$ cat config.mk
export PLATFORM = asap7
export DESIGN_NAME = dm_arbiter
export DESIGN_NICKNAME = d
export VERILOG_FILES = /design/src/rtl/dm_arb_pkg.sv /design/src/rtl/dm_byte_merge.sv /design/src/rtl/dm_arbiter.sv
export SDC_FILE = /design/constraint.sdc
export NUM_CORES = 1
export LEC_CHECK = 0
export BUFFER_PORTS_ARGS = -buffer_cell BUFx2_ASAP7_75t_R
export CAP_MARGIN = 10
export CORE_AREA = 1 1 12.6 12.8
export CORNER = TC
export CTS_BUF_LIST = BUFx8_ASAP7_75t_R BUFx16f_ASAP7_75t_R
export CTS_CLUSTER_DIAMETER = 30
export DETAILED_ROUTE_END_ITERATION = 8
export DIE_AREA = 0 0 13.6 13.8
export GPL_TIMING_DRIVEN = 0
export PLACE_DENSITY = 0.95
export SKIP_LAST_GASP = 1
export SYNTH_ARGS = -nofsm -noshare
export SYNTH_HDL_FRONTEND = slang
export SYNTH_SLANG_ARGS = --single-unit
export TNS_END_PERCENT = 5
$ cat constraint.sdc
# times in ps, capacitances in fF
create_clock -name clk -period 520 [get_ports clk]
set_input_delay 52 -clock clk [delete_from_list [all_inputs] [get_ports clk]]
set_output_delay 52 -clock clk [all_outputs]
set_load 2 [all_outputs]
$ cat src/rtl/dm_arb_pkg.sv
// dm_arb_pkg
// Shared types and constants for the data-memory arbiter and its helpers.
//   state_t       : arbiter sequencing states
//   req_t         : one requester's command (we, be, byte addr, wdata)
//   BE_FULL       : byte-enable pattern for a whole-word store
//   DM_MEM_WORDS  : default number of words in dm
package dm_arb_pkg;

    localparam int DM_MEM_WORDS = 3072;

    localparam logic [3:0] BE_FULL = 4'b1111;

    typedef enum logic [2:0] {
        IDLE,
        READ,
        MERGE,
        WRITE,
        RESP
    } state_t;

    typedef struct packed {
        logic        we;
        logic [3:0]  be;
        logic [31:0] addr;
        logic [31:0] wdata;
    } req_t;

endpackage

$ cat src/rtl/dm_byte_merge.sv
// dm_byte_merge
// Combines an existing memory word with new byte-lane data.
//   old_word : word currently held in memory
//   new_word : byte-lane aligned store data
//   be       : byte enables; lane i taken from new_word when be[i]=1
//   merged   : resulting word to write back
module dm_byte_merge (
    input  logic [31:0] old_word,
    input  logic [31:0] new_word,
    input  logic [3:0]  be,
    output logic [31:0] merged
);

    // Start from the old word and overlay each enabled lane.
    always_comb begin
        merged = old_word;
        for (int i = 0; i < 4; i++) begin
            if (be[i]) begin
                merged[8*i +: 8] = new_word[8*i +: 8];
            end
        end
    end

endmodule

$ cat src/rtl/dm_arbiter.sv
// dm_arbiter
// Shares the word-addressed data memory between the MEM stage (port 0) and
// the debug/loader bridge (port 1). One access in flight, round-robin grant
// on contention, sub-word stores done as read-modify-write.
//   clk, reset                  : clock, synchronous active-low reset
//   reqN_valid/we/be/addr/wdata : request from requester N
//   reqN_ready                  : request accepted this cycle
//   reqN_rvalid/rdata/err       : one-cycle response to requester N
//   mem_addr/we/wdata           : dm word address, write strobe, write data
//   mem_full_addr               : word-aligned byte address for dm trace
//   mem_rdata                   : dm combinational read data
module dm_arbiter
    import dm_arb_pkg::*;
#(
    parameter int MEM_WORDS = DM_MEM_WORDS,
    parameter int AW        = 12
) (
    input  logic          clk,
    input  logic          reset,
    input  logic          req0_valid,
    input  logic          req0_we,
    input  logic [3:0]    req0_be,
    input  logic [31:0]   req0_addr,
    input  logic [31:0]   req0_wdata,
    output logic          req0_ready,
    output logic          req0_rvalid,
    output logic [31:0]   req0_rdata,
    output logic          req0_err,
    input  logic          req1_valid,
    input  logic          req1_we,
    input  logic [3:0]    req1_be,
    input  logic [31:0]   req1_addr,
    input  logic [31:0]   req1_wdata,
    output logic          req1_ready,
    output logic          req1_rvalid,
    output logic [31:0]   req1_rdata,
    output logic          req1_err,
    output logic [AW-1:0] mem_addr,
    output logic          mem_we,
    output logic [31:0]   mem_wdata,
    output logic [31:0]   mem_full_addr,
    input  logic [31:0]   mem_rdata
);

    localparam logic [AW:0] MEM_LIMIT = (AW+1)'(MEM_WORDS);

    state_t        state;
    logic          rr;
    logic          owner;
    logic          lat_we;
    logic [3:0]    lat_be;
    logic [AW-1:0] lat_addr;
    logic [31:0]   lat_data;
    logic          lat_err;

    logic          grant_any;
    logic          grant_sel;
    req_t          in_req;
    logic          in_oor;
    state_t        accept_next;
    logic [31:0]   merged;
    logic          unused_addr_lsbs;

    // Pick the requester to grant and mux its command; the rr pointer only
    // matters when both are asking at once.
    always_comb begin
        grant_any = req0_valid | req1_valid;
        grant_sel = (req0_valid && req1_valid) ? rr : req1_valid;
        if (grant_sel) begin
            in_req.we    = req1_we;
            in_req.be    = req1_be;
            in_req.addr  = req1_addr;
            in_req.wdata = req1_wdata;
        end else begin
            in_req.we    = req0_we;
            in_req.be    = req0_be;
            in_req.addr  = req0_addr;
            in_req.wdata = req0_wdata;
        end
    end

    // Range check plus first state after acceptance. Empty-mask writes and
    // out-of-range requests go straight to the response without touching dm.
    always_comb begin
        in_oor = (in_req.addr[31:AW+2] != '0) ||
                 ({1'b0, in_req.addr[AW+1:2]} >= MEM_LIMIT);
        if (in_oor) begin
            accept_next = RESP;
        end else if (!in_req.we) begin
            accept_next = READ;
        end else if (in_req.be == BE_FULL) begin
            accept_next = WRITE;
        end else if (in_req.be == 4'b0000) begin
            accept_next = RESP;
        end else begin
            accept_next = MERGE;
        end
    end

    assign unused_addr_lsbs = ^in_req.addr[1:0];

    dm_byte_merge u_merge (
        .old_word (mem_rdata),
        .new_word (lat_data),
        .be       (lat_be),
        .merged   (merged)
    );

    // Sequencer. lat_data holds the store data on accept (zero for reads),
    // then the read word or the merged word, so one register feeds both
    // mem_wdata and the response data.
    always_ff @(posedge clk) begin
        if (!reset) begin
            state    <= IDLE;
            rr       <= 1'b0;
            owner    <= 1'b0;
            lat_we   <= 1'b0;
            lat_be   <= 4'b0000;
            lat_addr <= '0;
            lat_data <= 32'h0;
            lat_err  <= 1'b0;
        end else begin
            case (state)
                IDLE: begin
                    if (grant_any) begin
                        owner    <= grant_sel;
                        lat_we   <= in_req.we;
                        lat_be   <= in_req.be;
                        lat_addr <= in_req.addr[AW+1:2];
                        lat_data <= in_req.we ? in_req.wdata : 32'h0;
                        lat_err  <= in_oor;
                        state    <= accept_next;
                    end
                end
                READ: begin
                    lat_data <= mem_rdata;
                    state    <= RESP;
                end
                MERGE: begin
                    lat_data <= merged;
                    state    <= WRITE;
                end
                WRITE: begin
                    state <= RESP;
                end
                RESP: begin
                    rr    <= ~owner;
                    state <= IDLE;
                end
                default: begin
                    state <= IDLE;
                end
            endcase
        end
    end

    // Outputs follow the registered state; everything is forced low while
    // reset is held so nothing leaks out of a half-finished access.
    always_comb begin
        req0_ready  = 1'b0;
        req1_ready  = 1'b0;
        req0_rvalid = 1'b0;
        req1_rvalid = 1'b0;
        req0_rdata  = 32'h0;
        req1_rdata  = 32'h0;
        req0_err    = 1'b0;
        req1_err    = 1'b0;
        mem_addr    = '0;
        mem_we      = 1'b0;
        mem_wdata   = 32'h0;
        if (reset) begin
            req0_ready = (state == IDLE) && grant_any && !grant_sel;
            req1_ready = (state == IDLE) && grant_any && grant_sel;
            case (state)
                READ, MERGE: begin
                    mem_addr = lat_addr;
                end
                WRITE: begin
                    mem_addr  = lat_addr;
                    mem_we    = 1'b1;
                    mem_wdata = lat_data;
                end
                RESP: begin
                    if (owner) begin
                        req1_rvalid = 1'b1;
                        req1_rdata  = lat_we ? 32'h0 : lat_data;
                        req1_err    = lat_err;
                    end else begin
                        req0_rvalid = 1'b1;
                        req0_rdata  = lat_we ? 32'h0 : lat_data;
                        req0_err    = lat_err;
                    end
                end
                default: begin
                end
            endcase
        end
    end

    assign mem_full_addr = {{(30-AW){1'b0}}, mem_addr, 2'b00};

endmodule

==> impl_results.md, run 1 <==
* TritonCTS clock tree: done
* Status: finished clean
* DR WL/cell at 2.16 um
* RePlAce Congestion at 0.586
* Area post-placement at 87.6 um^2
* Top cells by area, synth: DFFHQNx1, AND3x1, OA211x2
* Setup Viol. Count Final at 0
* Clock Sinks at 55
* Max_slew headroom at 80.8%
* WL final at 2.10 mm
* Synthesized area per cell at 0.111 um^2
* Crit share post-route at 71.0%
* Highest net fanout along the worst path at 10
* Yosys top cell by area: DFFHQNx1
* Fin crit period at 369 ps
* DR pass1 iterations at 4
* Drc violations at 0
* Syn Inst Count at 563
* Area Growth Syn to Fin at 41.5%
* Ys Warns at 1
* Util after Layout at 66.1%
* Via count at 6,754
* M3 Wirelength at 931 um
* Final Max Tran Viols at 0
* Average via count per standard cell at 6.95
* Register area share after synthesis at 25.6%
* Depth of the CTS H-tree at 2
* # fillers at 753
* Yosys reg bits at 55
* Pwr per Cell Area at 3940 mW/mm^2
* Finished Layout Cells at 972
* I/O Buffers at 296
* Reg clk slew, reported paths at 22 ps
* FFs w/ async S/R, synth at 0%
* Row count at 43
* Setup_tns at 0 ps
* CTS Buf Count at 5
* Wire length on M2 at 606 um
* Worst-Margin Slew at 61.4 ps
* Clock Skew at 3.62 ps
* Initial Utilization at 46.7%
* Worst Path Arrival at 317 ps
* Cells after DPL at 964
* Synth unique cells at 30
* Grt ovf at 0
* Initial drt markers at 197
* CTS Root Cell: BUFx8
* Postcts setup bufs at 0
* Die area at 188 um^2
* Clock Path Buffers at 2
* R2R setup slack at 249 ps
* First-pass GRT wire length at 3.10 mm
* RSZ-0062 raised after global routing: false
* WL M4 at 393 um
* Die Wd at 13.6 um
* Post-CTS Resized at 0
* Die Ht at 13.8 um
* Antenna Cells at 0
* Vias in the first global route at 6,334
* Hold Path Class: in2reg
* Top Ports at 321
* Startpoint Class: register
* CP Capture Type: output port
* Multi-input logic area at 37.9 um^2
* Worst setup slack after placement at 210 ps
* Synth Cell Area at 62.6 um^2
* Peak VDD IR at 1.98 mV
* # nets final at 1,059
* Cell area after layout at 88.7 um^2
* GRT Total Usage at 12.9%
* Leakage at 83.6 nW
* Final WS setup at 151 ps
* Fmax at 2.71 GHz
* Share of the synthesized area in the top cell type at 25.6%
* Core Box Area at 134 um^2
* Antenna viol nets, final at 0
* FF+latch area at 16.0 um^2
* Clk Latency, worst-skew pair at 51 ps
* Proportion of layout cells with a drive suffix above 1 at 52.6%
* Post-DP HPWL at 1.79 mm
* Final Hold Viols at 0
* Largest net degree at the start of global routing at 18
* Ys flop type: DFFHQNx1
* CTS Hold Bufs at 0
* Crit Path Class: reg2out
* Data required time of the critical path at 468 ps
* Max-cap violations at 0
==> metrics by stage <==
step / power [mW] / hold slack, ps
CTS: 0.349 / 29.7
global route: 0.358 / 30.6
finish: 0.349 / 31.3
floorplan: 0.237 / 58.1
global placement: 0.273 / 68.2
detailed placement: 0.274 / 71.0
==> path summary, 6_finish.rpt <==
kind / start / depth (start not counted) / end
worst max-delay path: state[0] / 7 / req1_rdata[19]
worst min-delay path: reset / 3 / state[2]
worst max register to register: rr / 6 / lat_data[8]
worst min register to register: lat_err / 1 / lat_err
==> final cells by class <==
cell class,count,share of cell area [%]
multi-input combinational,381,42.8
buffer,86,7.73
timing repair buffer,296,24.3
clock inverter,3,0.263
clock buffer,5,0.987
tap,86,2.83
inverter,40,2.01
sequential,55,18.1
tie,20,0.987
==> routing by layer <==
metal / global-route usage [%] / part of all wire [%]
M6: 0 / 0
M4: 7.14 / 19
M5: 6.08 / 7.9
M2: 25.5 / 29
M3: 25.1 / 44
M7: 0 / 0
==> cells in the mapped netlist (7+ instances only) <==
library cell,n
AND3x1,121
NAND2x1,21
DFFHQNx1,55
OR4x1,8
NOR2x1,46
BUFx3,9
BUFx2,70
OA21x2,7
AND2x2,9
AO221x1,32
AO21x1,54
INVx1,39
OA211x2,53
==> placed cells by master (no fill, tap or decap) <==
| cell | count |
|---|---|
| INVx6 | 1 |
| OR2x6 | 1 |
| OR2x2 | 1 |
| BUFx4f | 2 |
| AND3x2 | 1 |
| BUFx8 | 5 |
| INVx3 | 1 |
| OA211x2 | 53 |
| AND3x1 | 121 |
| OR5x1 | 2 |
| AOI221x1 | 1 |
| NAND2x2 | 3 |
| OAI22x1 | 1 |
| BUFx6f | 5 |
| INVx2 | 2 |
| OA21x2 | 7 |
| NOR2x1 | 46 |
| AOI21x1 | 3 |
| NAND2x1 | 21 |
| DFFHQNx1 | 55 |
| AO21x1 | 54 |
| AND4x1 | 5 |
| BUFx2 | 366 |
| OAI21x1 | 4 |
| AO221x1 | 32 |
| XOR2x1 | 1 |
| AOI211x1 | 1 |
| BUFx3 | 9 |
| TIELOx1 | 20 |
| AND2x2 | 9 |
| INVx1 | 39 |
| OR3x1 | 6 |
| OR4x1 | 8 |
==> state kept, by name (all words and copies together), names as in the netlist <==
name / flops
lat_be: 4
lat_addr: 12
lat_we: 1
lat_err: 1
state: 3
rr: 1
owner: 1
lat_data: 32
==> logic make-up (layout without fill, tap and decap cells) <==
logic type / after synthesis / count (layout) / share of synthesized area (%)
and+or+nand+nor: 224 / 224 / 32.1
AOI/OAI and AO/OA: 156 / 156 / 28.1
buffers and inverters: 126 / 430 / 13.8
DFF: 55 / 55 / 25.6
other: 1 / 20 / 0.0698
xor gates and xnor gates: 1 / 1 / 0.279
==> report_power, final <==
group / switching [mW] / internal, mW / total (mW)
clock network: 0.0437 / 0.0355 / 0.0792
registers: 0.00829 / 0.140 / 0.148
logic: 0.0588 / 0.0632 / 0.122
==> worst max-delay path: stages (launching register included) <==
cell and delay [ps]:
DFFHQNx1 64, BUFx6f 28, NAND2x1 13, NOR2x1 16, AND3x1 46, BUFx2 42, AND3x1 30, BUFx2 23
Note: power is estimated with default switching activity, not from simulation.
==> inputs of run 2 (changes only) <==
--- a/config.mk
+++ b/config.mk
@@ -7,14 +7,14 @@
 export LEC_CHECK = 0
 export BUFFER_PORTS_ARGS = -buffer_cell BUFx2_ASAP7_75t_R
 export CAP_MARGIN = 10
-export CORE_AREA = 1 1 12.6 12.8
+export CORE_AREA = 1 1 12.9 13.1
 export CORNER = TC
 export CTS_BUF_LIST = BUFx8_ASAP7_75t_R BUFx16f_ASAP7_75t_R
 export CTS_CLUSTER_DIAMETER = 30
 export DETAILED_ROUTE_END_ITERATION = 8
-export DIE_AREA = 0 0 13.6 13.8
+export DIE_AREA = 0 0 13.9 14.1
 export GPL_TIMING_DRIVEN = 0
-export PLACE_DENSITY = 0.95
+export PLACE_DENSITY = 0.93
 export SKIP_LAST_GASP = 1
 export SYNTH_ARGS = -nofsm -noshare
 export SYNTH_HDL_FRONTEND = slang
==> constraint.sdc (replaced) <==
# times in ps, capacitances in fF
create_clock -name clk -period 340 [get_ports clk]
set_input_delay 34 -clock clk [delete_from_list [all_inputs] [get_ports clk]]
set_output_delay 34 -clock clk [all_outputs]
set_load 2 [all_outputs]
==> run 2 against run 1 <==
Net effect:
- combinational power grew 53%
- first-iteration DRC count rose by 17%
- worst setup slack worse by 150 ps
- worst hold slack lost 18 ps
- cell count rose by 0.10%
- via count grew 0.67%
- register-to-register slack lost 190 ps
- critical path depth did not move
- global-route usage is 0.42 points lower
- largest cell class unchanged
==> impl_results.md, run 2 (synthesis results as in run 1) <==
* Top delay family on crit path: simple AND/OR/NAND/NOR gates
* Status: finished clean
* Initial Utilization at 44.6% (-2.1 points)
* Clock Sinks at 55 (unchanged)
* Hold Path Class: in2reg
* Peak VDD IR at 2.22 mV (+12%)
* Final WS setup at 0.819 ps (-150 ps)
* CTS Root Cell: BUFx8
* Max-cap violations at 0 (unchanged)
* Die Ht at 14.1 um (+2.2%)
* Die area at 196 um^2 (+4.4%)
* # nets final at 1,059 (unchanged)
* Fin crit period at 339 ps
* Post-DP HPWL at 1.81 mm (+1.2%)
* First-pass GRT wire length at 3.15 mm (+1.5%)
* Buf/Inv on CP at 3 (unchanged)
* Clock Skew at 3.53 ps (-0.0923 ps)
* I/O Buffers at 296 (unchanged)
* Crit Path Class: reg2out
* CTS Hold Bufs at 0 (unchanged)
* RePlAce Congestion at 0.589 (+0.58%)
* Most frequent cells in the layout: BUFx2, AND3x1, DFFHQNx1, AO21x1, OA211x2
* Highest net fanout along the worst path at 10 (unchanged)
* CTS Buf Count at 5 (unchanged)
* Data required time of the critical path at 306 ps (-162 ps)
* Fmax at 2.95 GHz
* Proportion of layout cells with a drive suffix above 1 at 52.8% (+0.17 points)
* Area Growth Syn to Fin at 42.1%
* Grt ovf at 0 (unchanged)
* Setup Viol. Count Final at 0 (unchanged)
* Antenna viol nets, final at 0 (unchanged)
* GRT Total Usage at 12.5% (-0.42 points)
* Worst Path Arrival at 305 ps (-12 ps)
* Largest regs: lat_data: 32 flops, lat_addr: 12 flops, lat_be: 4 flops
* Core Box Area at 140 um^2 (+4.7%)
* Via count at 6,799 (+0.67%)
* Post-CTS Resized at 5 (+5)
* Startpoint Class: register
* Leakage at 84.4 nW (+0.93%)
* Cell area after layout at 89.0 um^2 (+0.41%)
* Top Ports at 321 (unchanged)
* DR WL/cell at 2.21 um (+2.3%)
* CP Capture Type: output port
* Worst setup slack after placement at 42.4 ps (-168 ps)
* Clk Latency, worst-skew pair at 51 ps (about the same)
* Die Wd at 13.9 um (+2.2%)
* Average via count per standard cell at 6.99 (+0.56%)
* Max incr delay on CP at 64 ps (about the same)
* Antenna Cells at 0 (unchanged)
* Crit path cell chain: BUFx6f -> NAND2x1 -> NOR2x1 -> AND3x2 -> BUFx4f -> AND3x1 -> BUFx2
* Postcts setup bufs at 0 (unchanged)
* Critical path's slowest cell: DFFHQNx1
* Clock Path Buffers at 2 (unchanged)
* Most common cell after layout, fill and taps aside: BUFx2
* Reg clk slew, reported paths at 20 ps (-2 ps)
* Setup_tns at 0 ps (unchanged)
* Row count at 44 (+2.3%)
* WL final at 2.15 mm (+2.4%)
* Max FFs per register at 32 (unchanged)
* Vias in the first global route at 6,408 (+1.2%)
* Depth of the CTS H-tree at 2 (unchanged)
* Pwr per Cell Area at 6170 mW/mm^2 (+57%)
* Area post-placement at 87.6 um^2 (about the same)
* DR pass1 iterations at 4 (unchanged)
* TritonCTS clock tree: done
* RSZ-0062 raised after global routing: true
* Initial drt markers at 230 (+17%)
* Final Hold Viols at 0 (unchanged)
* Final Max Tran Viols at 0 (unchanged)
* Drc violations at 0 (unchanged)
* Worst-Margin Slew at 61.8 ps (+0.392 ps)
* Largest net degree at the start of global routing at 17 (-1)
* Max_slew headroom at 80.7% (-0.12 points)
* Crit share post-route at 99.8%
* Largest Register: lat_data
[run 2: cell count changes in the layout (fill, tap and decap cells not counted), sizes merged]
cell / previous run / this run
INV: 43 / 41
BUF: 387 / 388
[run 2: power by group]
part / leakage, nW / switching (mW) / total (mW) / internal [mW]
logic: 70.1 / 0.0898 / 0.187 / 0.0970
clock network: 1.78 / 0.0641 / 0.136 / 0.0716
registers: 12.4 / 0.0126 / 0.227 / 0.214
[run 2: cell type report]
| class | instances | area [um^2] |
|---|---|---|
| fill | 799 | 51.5 |
| multi-input combinational | 381 | 38.0 |
| timing repair buffer | 296 | 21.6 |
| sequential | 55 | 16.0 |
| buffer | 86 | 6.97 |
| tap | 88 | 2.57 |
| inverter | 40 | 1.78 |
| clock buffer | 6 | 1.20 |
| tie | 20 | 0.875 |
| clock inverter | 1 | 0.0729 |
[run 2: worst register-to-register path, stage by stage, from the launching register on]
cell	delay, ps
DFFHQNx1	64
NAND2x2	40
AND3x2	40
OA21x2	35
BUFx6f	27
AO221x1	31
OA211x2	28
[run 2: final timing paths]
path	slack, ps	cells after the start	to	from
worst max register to register	62	6	lat_data[14]	rr
worst min register to register	64	1	lat_err	lat_err
worst max-delay path	0.8	7	req1_rdata[19]	state[0]
worst min-delay path	14	3	state[2]	reset
[run 2: metrics by stage]
step / hold slack [ps] / util [%] / std cells / power [mW]
after floorplan: 45.0 / - / 582 / 0.363
after global placement: 63.9 / 62.4 / 966 / 0.417
after detailed placement: 63.7 / 62.4 / 966 / 0.419
after CTS: 14.3 / 63.3 / 973 / 0.548
after global routing: 16.1 / 63.4 / 973 / 0.563
final: 13.6 / 63.4 / 973 / 0.549
[run 2: layer usage]
| metal | vias up | wire [um] | GRT usage, % |
|---|---|---|---|
| M5 | 0 | 187 | 6.00 |
| M3 | 702 | 933 | 24.5 |
| M6 | 0 | 0 | 0 |
| M4 | 185 | 372 | 5.97 |
| M2 | 3292 | 654 | 25.0 |
| M7 | - | 0 | 0 |
| M1 | 2620 | - | - |
==> inputs of run 3 (changes only) <==
--- a/config.mk
+++ b/config.mk
@@ -7,15 +7,16 @@
 export LEC_CHECK = 0
 export BUFFER_PORTS_ARGS = -buffer_cell BUFx2_ASAP7_75t_R
 export CAP_MARGIN = 10
-export CORE_AREA = 1 1 12.9 13.1
+export CORE_AREA = 1.2 1.2 13.1 13.3
 export CORNER = TC
 export CTS_BUF_LIST = BUFx8_ASAP7_75t_R BUFx16f_ASAP7_75t_R
 export CTS_CLUSTER_DIAMETER = 30
 export DETAILED_ROUTE_END_ITERATION = 8
-export DIE_AREA = 0 0 13.9 14.1
+export DIE_AREA = 0 0 14.3 14.5
 export GPL_TIMING_DRIVEN = 0
-export PLACE_DENSITY = 0.93
+export PLACE_DENSITY = 0.83
 export SKIP_LAST_GASP = 1
+export SLEW_MARGIN = 20
 export SYNTH_ARGS = -nofsm -noshare
 export SYNTH_HDL_FRONTEND = slang
 export SYNTH_SLANG_ARGS = --single-unit
==> run 3 against run 2 <==
Net effect:
- critical path depth decreased by 1
- worst hold slack improved by 0.45 ps
- first-iteration DRC count decreased by 20%
- critical path type unchanged
- combinational power about the same
==> impl_results.md, run 3 (synthesis results as in run 1) <==
* DR pass1 iterations at 4 (unchanged)
* Clock Skew at 3.28 ps (-0.247 ps)
* Largest regs: lat_data: 32 flops, lat_addr: 12 flops, lat_be: 4 flops
* Via count at 6,824 (+0.37%)
* Startpoint Class: register
* Max incr delay on CP at 63 ps (about the same)
* Area Growth Syn to Fin at 41.9%
* Reg2reg end: lat_data[9]
* Final Hold Viols at 0 (unchanged)
* Multi-input logic area at 38.0 um^2 (unchanged)
* Average via count per standard cell at 7.01 (+0.26%)
* Row count at 44 (unchanged)
* Vias in the first global route at 6,284 (-1.9%)
* Largest Register: lat_data
* Clock Sinks at 55 (unchanged)
* Buf/Inv on CP at 3 (unchanged)
* Max_slew headroom at 80.3% (-0.38 points)
* Worst r2r src: rr
* I/O Buffers at 296 (unchanged)
* Postcts setup bufs at 0 (unchanged)
* Setup Viol. Count Final at 0 (unchanged)
* Core Box Area at 140 um^2 (unchanged)
* Worst-case reg-to-reg path depth at 6 (unchanged)
* Die area at 207 um^2 (+5.8%)
* Cell area after layout at 88.9 um^2 (-0.13%)
* Highest net fanout along the worst path at 10 (unchanged)
* Util after Layout at 63.3% (-0.083 points)
* CTS Buf Count at 5 (unchanged)
* GRT Total Usage at 12.3% (-0.24 points)
* Largest net degree at the start of global routing at 17 (unchanged)
* CTS Root Cell: BUFx8
* R2R setup slack at 67 ps (+5 ps)
* Hold Path Origin: reset
* Drc violations at 0 (unchanged)
* Status: finished clean
* RSZ-0062 raised after global routing: true
* Clock Path Buffers at 2 (unchanged)
* Most frequent cells in the layout: BUFx2, AND3x1, DFFHQNx1, AO21x1, OA211x2
* # nets final at 1,059 (unchanged)
* Grt ovf at 0 (unchanged)
* Worst-Margin Slew at 63.0 ps (+1.21 ps)
* Leakage at 84.1 nW (-0.28%)
* Crit share post-route at 99.3% (-0.49 points)
* Depth of the CTS H-tree at 2 (unchanged)
* RePlAce Congestion at 0.589 (about the same)
* FF+latch area at 16.0 um^2 (unchanged)
* Clk Latency, worst-skew pair at 51 ps (about the same)
* Max FFs per register at 32 (unchanged)
* Area post-placement at 87.6 um^2 (unchanged)
* Crit Path Class: reg2out
* Post-DP HPWL at 1.83 mm (+1.1%)
* WL final at 2.21 mm (+2.7%)
* Die Wd at 14.3 um (+2.9%)
* Critical path's slowest cell: DFFHQNx1
* Hold Path Class: in2reg
* Antenna Cells at 0 (unchanged)
* Pwr per Cell Area at 5990 mW/mm^2 (-2.9%)
* Reg clk slew, reported paths at 20 ps (about the same)
* Crit path cell chain: NAND2x2 -> NAND2x2 -> BUFx3 -> BUFx2 -> AND2x2 -> BUFx2
* Top delay family on crit path: simple AND/OR/NAND/NOR gates
* Fmax at 2.96 GHz (+0.49%)
* Final Max Tran Viols at 0 (unchanged)
* Die Ht at 14.5 um (+2.8%)
* Proportion of layout cells with a drive suffix above 1 at 52.7% (-0.060 points)
* Fin crit period at 338 ps (-1.66 ps)
* Worst Hold Depth at 3 (unchanged)
* Max-cap violations at 0 (unchanged)
* Most common cell after layout, fill and taps aside: BUFx2
* Hold Slack at 14.1 ps (+0.451 ps)
* Initial Utilization at 44.6% (unchanged)
* DR WL/cell at 2.26 um (+2.6%)
* First-pass GRT wire length at 3.26 mm (+3.5%)
* Final WS setup at 2.48 ps (+1.66 ps)
* TritonCTS clock tree: done
* CP Capture Type: output port
* Initial drt markers at 183 (-20%)
* Worst setup slack after placement at 44.5 ps (+2.06 ps)
* Top Ports at 321 (unchanged)
* # fillers at 861 (+7.8%)
* Data required time of the critical path at 306 ps (about the same)
* Worst Path Arrival at 304 ps (-2 ps)
* Hold path endpoint: state[2]
* Antenna viol nets, final at 0 (unchanged)
* Peak VDD IR at 2.46 mV (+10%)
-- run 3: worst max path at each step --
stage,start,endpoint,slack [ps],cells after the start
2_1_floorplan,state[0],req0_rdata[10],84,6
3_3_place_gp,state[0],req1_rdata[21],45,7
3_5_place_dp,state[0],req1_rdata[21],44,7
4_1_cts,state[0],req0_rdata[9],-5,7
5_1_grt,state[0],req0_rdata[24],-5,7
6_report,rr,req0_ready,2,6
-- run 3: what timing repair did --
| item | CTS | global route |
|---|---|---|
| setup endpoints to repair | 56 | 68 |
| resized for setup | 5 | 6 |
| hold buffers | 0 | 0 |
-- run 3: layer usage --
layer	wire length, um	vias up	track usage (%)
M6	0	0	0
M2	744	3387	25.4
M1	-	2620	-
M3	930	653	22.9
M7	0	-	0
M5	180	2	5.75
M4	350	162	6.35
-- run 3: stage by stage --
| stage | cells | power [mW] | TNS, ps |
|---|---|---|---|
| after detailed placement | 966 | 0.419 | 0 |
| after CTS | 974 | 0.532 | -106 |
| final | 974 | 0.533 | 0 |
| after floorplan | 582 | 0.363 | 0 |
| after global routing | 974 | 0.549 | -180 |
| after global placement | 966 | 0.418 | 0 |
-- run 3: layout make-up --
cell class,count,share of cell area [%]
Buffer,86,7.94
Clock buffer,5,0.984
Clock inverter,3,0.213
Inverter,40,2.00
Multi-Input combinational cell,381,42.7
Sequential cell,55,18.0
Tap cell,88,2.89
Tie cell,20,0.984
Timing Repair Buffer,296,24.3
-- run 3: where the power goes --
part	internal [mW]	total, mW	switching [mW]
logic	0.0972	0.187	0.0895
registers	0.214	0.227	0.0126
clock network	0.0535	0.119	0.0658
-- run 3: worst reg2reg max path, stage delays in order (launching register included) --
cell and delay, ps:
DFFHQNx1 63, NAND2x2 39, NAND2x2 29, BUFx2 40
AO21x1 31, AO221x1 30, OA211x2 36
